## src/rtl/bitwise_pkg.sv

```systemverilog
// Shared definitions for the 4-bit bitwise/shift sequencing controller:
// op encodings, FSM state type and default widths.
package bitwise_pkg;

  localparam int WIDTH_DEF = 4;
  localparam int SH_W_DEF  = 3;

  localparam logic [2:0] OP_AND   = 3'b000;
  localparam logic [2:0] OP_OR    = 3'b001;
  localparam logic [2:0] OP_XOR   = 3'b010;
  localparam logic [2:0] OP_NOT_A = 3'b011;
  localparam logic [2:0] OP_NOT_B = 3'b100;
  localparam logic [2:0] OP_SHL   = 3'b101;
  localparam logic [2:0] OP_SHR   = 3'b110;
  localparam logic [2:0] OP_ILL   = 3'b111;

  typedef enum logic [1:0] {
    IDLE  = 2'd0,
    SHIFT = 2'd1,
    DONE  = 2'd2
  } state_t;

endpackage

```

## src/rtl/bitwise_alu_unit.sv

```systemverilog
// Combinational single-step logic ops for the sequencing controller.
// Shift and illegal encodings yield zero; the controller handles those itself.
module bitwise_alu_unit
  import bitwise_pkg::*;
#(
  parameter int WIDTH = WIDTH_DEF
) (
  input  logic [2:0]       op,
  input  logic [WIDTH-1:0] a,
  input  logic [WIDTH-1:0] b,
  output logic [WIDTH-1:0] y
);

  always_comb begin
    y = '0;
    case (op)
      OP_AND:   y = a & b;
      OP_OR:    y = a | b;
      OP_XOR:   y = a ^ b;
      OP_NOT_A: y = ~a;
      OP_NOT_B: y = ~b;
      default:  y = '0;
    endcase
  end

endmodule

```

## src/rtl/bitwise_seq_ctrl.sv

```systemverilog
// Sequencing controller: accepts one op over valid/ready, runs logic ops in one
// step and multi-bit shifts one bit per cycle, then holds the result until taken.
//
// state | meaning
// IDLE  | in_ready high, waiting for a request
// SHIFT | shifting acc by one bit per edge, cnt edges remaining
// DONE  | out_valid high, result/err held until out_ready
module bitwise_seq_ctrl
  import bitwise_pkg::*;
#(
  parameter int WIDTH = WIDTH_DEF,
  parameter int SH_W  = SH_W_DEF
) (
  input  logic             clk,
  input  logic             rst_n,
  input  logic             in_valid,
  output logic             in_ready,
  input  logic [2:0]       op,
  input  logic [WIDTH-1:0] a,
  input  logic [WIDTH-1:0] b,
  input  logic [SH_W-1:0]  shamt,
  output logic             out_valid,
  input  logic             out_ready,
  output logic [WIDTH-1:0] result,
  output logic             err,
  output logic             busy
);

  state_t           state, state_nxt;
  logic [WIDTH-1:0] acc, acc_nxt;
  logic [SH_W-1:0]  cnt, cnt_nxt;
  logic             err_q, err_nxt;
  logic             shl_q, shl_nxt;
  logic [WIDTH-1:0] alu_y;
  logic [SH_W-1:0]  n_clamp;

  bitwise_alu_unit #(.WIDTH(WIDTH)) u_alu (
    .op (op),
    .a  (a),
    .b  (b),
    .y  (alu_y)
  );

  // Amounts beyond WIDTH would only shift in more zeros, so cap the iteration count.
  assign n_clamp = (shamt > SH_W'(WIDTH)) ? SH_W'(WIDTH) : shamt;

  always_ff @(posedge clk or negedge rst_n) begin
    if (!rst_n) begin
      state <= IDLE;
      acc   <= '0;
      cnt   <= '0;
      err_q <= 1'b0;
      shl_q <= 1'b0;
    end else begin
      state <= state_nxt;
      acc   <= acc_nxt;
      cnt   <= cnt_nxt;
      err_q <= err_nxt;
      shl_q <= shl_nxt;
    end
  end

  always_comb begin
    state_nxt = state;
    acc_nxt   = acc;
    cnt_nxt   = cnt;
    err_nxt   = err_q;
    shl_nxt   = shl_q;
    case (state)
      IDLE: begin
        if (in_valid) begin
          err_nxt   = 1'b0;
          state_nxt = DONE;
          if (op == OP_SHL || op == OP_SHR) begin
            shl_nxt = (op == OP_SHL);
            acc_nxt = (op == OP_SHL) ? a : b;
            cnt_nxt = n_clamp;
            if (n_clamp != '0) state_nxt = SHIFT;
          end else if (op == OP_ILL) begin
            acc_nxt = '0;
            err_nxt = 1'b1;
          end else begin
            acc_nxt = alu_y;
          end
        end
      end
      SHIFT: begin
        acc_nxt = shl_q ? (acc << 1) : (acc >> 1);
        cnt_nxt = cnt - 1'b1;
        if (cnt == SH_W'(1)) state_nxt = DONE;
      end
      DONE: begin
        if (out_ready) state_nxt = IDLE;
      end
      default: state_nxt = IDLE;
    endcase
  end

  assign in_ready  = (state == IDLE);
  assign out_valid = (state == DONE);
  assign busy      = (state == SHIFT) || (state == DONE);
  assign result    = acc;
  assign err       = err_q;

endmodule

```

## config.mk

```make
export PLATFORM = ihp-sg13g2
export DESIGN_NAME = bitwise_seq_ctrl
export DESIGN_NICKNAME = d
export VERILOG_FILES = /design/src/rtl/bitwise_pkg.sv /design/src/rtl/bitwise_alu_unit.sv /design/src/rtl/bitwise_seq_ctrl.sv
export SDC_FILE = /design/constraint.sdc
export NUM_CORES = 1
export LEC_CHECK = 0
export ABC_AREA = 1
export BUFFER_PORTS_ARGS = -buffer_cell sg13g2_buf_4
export CAP_MARGIN = 0
export CORE_AREA = 20 20 83 86
export CTS_CLUSTER_SIZE = 4
export DETAILED_ROUTE_END_ITERATION = 10
export DIE_AREA = 0 0 103 106
export PLACE_DENSITY = 0.79
export SYNTH_ARGS = -nofsm -noshare
export SYNTH_HDL_FRONTEND = slang
export SYNTH_HIERARCHICAL = 1
export SYNTH_SLANG_ARGS = --single-unit
```

## constraint.sdc

```tcl
create_clock -name clk -period 0.9 [get_ports clk]
set_input_delay 0.18 -clock clk [delete_from_list [all_inputs] [get_ports clk]]
set_output_delay 0.18 -clock clk [all_outputs]
set_load 0.005 [all_outputs]
```

==> reports/metrics.yaml, run 1 <==
status: "finished, final reports clean"
grt_first_pass_wirelength_mm: 7.47
required_ns: 0.72
wire_per_inst_um: 17.4
cts_root_buffer: "buf_2"
syn2layout_area_growth_pct: 34.6
setup-tns-final_ns: 0
p_leak_nw: 93.7
synth_area_um2: 1890
fp.dieH_um: 106
post-route-period-util: 0.988
max_freq_mhz: 1120
path_class: "reg -> out"
clk_pin_slew_ns: 0.07
antenna_found_initial: 0
grt_pass1_vias: 1339
yosysMostFrequentCell: "nand2_1"
drive_above_1_share: 0.237
drc: 0
cts_tree: "built"
grt_max_degree: 9
ys_seq_area_frac: 0.285
clkSinkCount: 11
start_kind: "register"
cp_slowest_cell: "dfrbpq_2"
synthTopCellsByCount: "60 x nand2_1, 28 x inv_1, 22 x nand3_1"
wl_metal3_mm: 1.75
crit_path_end_kind: "output pin"
r2r_cells: 8
netlist_instances: 182
cpPeakStageDelay_ns: 0.22
max_slew.worst_pin.slew_ns: 0.168
finClkSkew_ns: 0.00584
htree_levels: 1
multiInputGateArea_um2: 1180
arrival_ns: 0.71
timing.final.ws_setup_ns: 0.0110
io_buffers: 25
drv_slew: 0
clock_latency_ns: 0.17
core_um2: 3770
cp_max_fo: 4
r2r-end: "result[1]"
gp_congestion: 0.510
reg2reg_slack_ns: 0.04
placementRows: 16
pre_cts_slack_ns: -0.105
pin_count: 26
ant_nets: 0
maxCapViolCount: 0
netlist_top_cells_area: "dfrbpq_1 29%, nand2_1 23%, nand3_1 11%"
cp_num_buf_inv: 3
cts_buffers: 3
rsz0062_at_grt: "yes"
viasPerCell: 5.31
top_layer: "Metal4"
hold_class: "in -> async"
maxSlewHeadroom: 0.933
track_usage: 0.0593
cp_common_cell: "inv_4"
gr-total-overflow: 0
yosys.area.top_type: "dfrbpq_1"
drt_iter0_drc: 48
cellPowerDensity_nw_per_um2: 854
clockBufferDepth: 2
antennaDiodeCount: 0
synth_top_cell_area_share: 0.285
wl_metal2_mm: 2.19
syn_nets: 200
vdd_ir_drop_max_uv: 11200
tap_cells: 0
vias: 1254
dr_wl_metal4_um: 160
start_util: 0.501
crit_chain: "inv_4 -> nor2_2 -> inv_4 -> nand2b_1 -> buf_4"
ys_types: 16
wirelength_mm: 4.11
fin_nets: 255
ys_ff_latch: 11
min_period_ns: 0.889
setup_viol: 0
dr.pass1.iters: 4
n_fill_cell: 201
final_hold_viol_count: 0
avgSynthCellArea_um2: 10.4
reg2reg_from: "state[0]"
fp.dieW_um: 103
synthFlopType: "dfrbpq_1"
register_area_um2: 543
die_area_um2: 10900
postCtsHoldBufs: 0
fanout_violations: 0
hpwlAfterDp_mm: 3.46
cp_top_family: "flip-flops"
yosysWarnings: 4
-- state kept, by name, summed over array words and instances, names as in the netlist --
signal,cells
result,4
cnt,3
state,2
err,1
shl_q,1
-- worst register-to-register path, delay by kind of cell, from the launching register on --
| family | cells | stage delay [ns] |
|---|---|---|
| AOI/OAI and AO/OA | 2 | 0.15 |
| buffers and inverters | 3 | 0.19 |
| and+or+nand+nor | 3 | 0.20 |
| DFF | 1 | 0.22 |
-- power breakdown --
part | switching [mW] | internal [mW] | total (mW)
Combinational | 0.455 | 0.494 | 0.949
Sequential | 0.122 | 0.930 | 1.05
Clock | 0.103 | 0.0700 | 0.173
Total | 0.680 | 1.49 | 2.17
-- area by class of cell --
class                   instances  area share
clock buffers                   3      0.0107
clock inverters                 1     0.00214
inverters                      32      0.0763
multi-input cells             139       0.462
flip-flops and latches         11       0.213
repair buffers                 50       0.236
-- stage by stage --
step / hold slack [ns] / power, mW / area [um^2] / std cells / utilization
floorplan: 0.277 / 1.48 / 1890 / 182 / -
global placement: 0.302 / 1.88 / 2410 / 224 / 0.639
detailed placement: 0.303 / 1.92 / 2410 / 224 / 0.639
CTS: 0.188 / 2.12 / 2470 / 230 / 0.655
global route: 0.173 / 2.34 / 2550 / 236 / 0.675
finish: 0.193 / 2.17 / 2550 / 236 / 0.675
-- cells in the final DEF, fill, tap and decap left out, drive strengths merged --
master	netlist	routed
a21oi	14	14
buf	0	53
dfrbpq	11	11
inv	32	33
nand2	62	62
nand2b	8	8
nand3	22	22
nor2	14	14
nor2b	4	4
nor3	4	4
o21ai	10	10
xor2	1	1
-- how the worst max path moves through the flow --
stage                   from         to  slack (ns)  cells after the start
floorplan           state[0]  result[1]        0.11                      7
global placement       op[2]  result[2]       -0.09                     10
detailed placement     op[2]  result[0]       -0.10                     11
CTS                 state[0]       busy      -0.001                      5
global route        state[0]       busy       -0.05                      5
finish              state[0]       busy        0.01                      5
-- metal layers --
metal / GRT usage / vias to the layer above
Metal4: 0.000460 / 0
Metal1: - / 685
Metal3: 0.0882 / 31
Metal2: 0.160 / 538
Metal5: 0 / -
-- cell families after synthesis --
kind of cell    synth area share
buf+inv                    0.102
flops                      0.285
compound gates             0.118
xor+xnor                 0.00768
simple gates               0.488
-- what timing repair did --
item                                    4_1_cts  5_1_grt
hold endpoints to repair                      0        0
pin swaps                                     1        4
resized for setup                             4        5
setup buffers                                 2        6
endpoints found under the setup margin        4        8
Note: power is estimated with default switching activity, not from simulation.
==> run 2, diff against run 1 <==
--- a/config.mk
+++ b/config.mk
@@ -13,6 +13,7 @@
 export DETAILED_ROUTE_END_ITERATION = 10
 export DIE_AREA = 0 0 103 106
 export PLACE_DENSITY = 0.79
+export RECOVER_POWER = 50
 export SYNTH_ARGS = -nofsm -noshare
 export SYNTH_HDL_FRONTEND = slang
 export SYNTH_HIERARCHICAL = 1
==> run 2 against run 1 <==
Clock power is essentially flat. Critical path depth is the same. Die area stayed put. Sequential share of layout area grew 0.076 points. Clock-buffer cell count stayed put. Total power hardly changed. Via count rose by 1.2%. Cell count unchanged. Setup slack got worse by 0.0044 ns. Sequential power hardly changed. Critical path type unchanged. Critical endpoint unchanged. Largest cell class unchanged. Largest power group unchanged.
==> reports/metrics.yaml, run 2 (synthesis results as in run 1) <==
clkSinkCount: 11  # unchanged
maxCapViolCount: 0  # unchanged
r2r-end: "result[1]"
grt_pass1_vias: 1339  # unchanged
power_mw: 2.18  # about the same
cts_root_buffer: "buf_2"
maxSlewHeadroom: 0.917  # -0.0163
path_class: "reg -> out"
critPathLaunch: "state[0]"
drc: 0  # unchanged
wirelength_mm: 4.10  # -0.24%
grt_first_pass_wirelength_mm: 7.47  # unchanged
max_slew.worst_pin.slew_ns: 0.209  # +0.0410 ns
crit_path_end_kind: "output pin"
required_ns: 0.72  # about the same
power.net_switching_mw: 0.683  # +0.41%
track_usage: 0.0593  # unchanged
status: "finished, final reports clean"
drt_iter0_drc: 40  # -17%
viasPerCell: 5.38  # +1.2%
pwr-share-comb: 0.437  # about the same
tap_cells: 0  # unchanged
grt_max_degree: 9  # unchanged
cts_buffers: 3  # unchanged
cts_tree: "built"
cp_max_fo: 4  # unchanged
p_sw_frac: 0.314  # +0.00116
p_leak_nw: 94.6  # +0.95%
reg2reg_from: "state[0]"
ant_nets: 0  # unchanged
fanout_violations: 0  # unchanged
hpwlAfterDp_mm: 3.46  # unchanged
wire_per_inst_um: 17.4  # -0.24%
n_fill_cell: 199  # -1.0%
register_area_um2: 543  # unchanged
clockBufferDepth: 2  # unchanged
final_hold_viol_count: 0  # unchanged
vias: 1269  # +1.2%
gp_congestion: 0.510  # unchanged
fin_nets: 255  # unchanged
multiInputGateArea_um2: 1180  # unchanged
placementRows: 16  # unchanged
drive_above_1_share: 0.229  # -0.00847
antenna_found_initial: 0  # unchanged
htree_levels: 1  # unchanged
drv_slew: 0  # unchanged
cellPowerDensity_nw_per_um2: 858  # +0.39%
start_util: 0.501  # unchanged
postCtsHoldBufs: 0  # unchanged
hold_class: "in -> async"
layout_common_cells: "60 x nand2_1, 28 x inv_1, 26 x buf_4, 22 x nand3_1, 18 x buf_1"
min_period_ns: 0.893  # +0.00437 ns
clock_latency_ns: 0.17  # about the same
largest_reg_flops: 4  # unchanged
die_area_um2: 10900  # unchanged
antennaDiodeCount: 0  # unchanged
rsz0062_at_grt: "yes"
fp.dieH_um: 106  # unchanged
finClkSkew_ns: 0.00577  # -0.0000787 ns
holdWs_ns: 0.247  # +0.0535 ns
core_um2: 3770  # unchanged
io_buffers: 25  # unchanged
syn2layout_area_growth_pct: 34.2
pin_count: 26  # unchanged
start_kind: "register"
reg2reg_slack_ns: 0.03  # about the same
crit_path_end: "busy"
setup_viol: 0  # unchanged
r2r_cells: 8  # unchanged
arrival_ns: 0.71  # about the same
vdd_ir_drop_max_uv: 11300  # +0.92%
gr-total-overflow: 0  # unchanged
internal_power_mw: 1.49  # -0.14%
fp.dieW_um: 103  # unchanged
clkPwrFrac: 0.080  # about the same
clk_pin_slew_ns: 0.07  # about the same
final_common_cell: "nand2_1"
power_frac_seq: 0.483  # about the same
dr.pass1.iters: 4  # unchanged
post-route-period-util: 0.993  # +0.00486
max_freq_mhz: 1120  # -0.49%
[run 2: cell count changes in the layout (fill, tap and decap cells not counted)]
cell   before  now
buf_4      27   26
buf_2       8    7
buf_1      16   18
[run 2: worst min path at each step]
stage	slack, ns	start	to
finish	0.25	rst_n	state[0]
floorplan	0.28	rst_n	cnt[0]
detailed placement	0.30	result[0]	result[0]
CTS	0.19	rst_n	cnt[2]
global route	0.23	rst_n	state[0]
global placement	0.30	result[3]	result[3]
[run 2: power by group through the flow]
stage          sequential (mW)  combinational (mW)  clock [mW]
6_report                  1.05               0.950       0.174
5_1_grt                   1.07                1.07       0.202
4_1_cts                   1.05               0.887       0.179
3_5_place_dp              1.05               0.867           0
3_3_place_gp              1.04               0.840           0
2_1_floorplan             1.02               0.455           0
[run 2: cell type report]
type | instances | area share
clock inverters | 1 | 0.00215
flip-flops and latches | 11 | 0.214
repair buffers | 50 | 0.233
clock buffers | 3 | 0.0107
multi-input cells | 139 | 0.464
inverters | 32 | 0.0765
[run 2: critical path, cell delays in order, from the launching register on]
cell      delay (ns)
dfrbpq_2        0.22
inv_4           0.04
nor2_2          0.11
inv_4           0.04
nand2b_1        0.04
buf_4           0.09
[run 2: timing repair]
| item | 4_1_cts | 5_1_grt |
|---|---|---|
| resized for setup | 4 | 5 |
| setup buffers | 2 | 6 |
| setup endpoints to repair | 4 | 8 |
| pin swaps | 1 | 4 |
[run 2: through the flow]
stage               std cells  cell area (um^2)  setup slack, ns   util  TNS [ns]
finish                    236              2540          0.00658  0.672         0
global route              236              2540          -0.0469  0.672    -0.182
CTS                       230              2470         -0.00123  0.655  -0.00123
detailed placement        224              2410           -0.105  0.639    -0.305
global placement          224              2410          -0.0870  0.639    -0.246
floorplan                 182              1890            0.113      -         0
[run 2: metal layers]
metal / routed length (um) / global-route usage / vias up / share of wire
Metal4: 135 / 0.000460 / 0 / 0.033
Metal3: 1740 / 0.0882 / 33 / 0.43
Metal1: - / - / 685 / -
Metal5: 0 / 0 / - / 0
Metal2: 2220 / 0.160 / 551 / 0.54
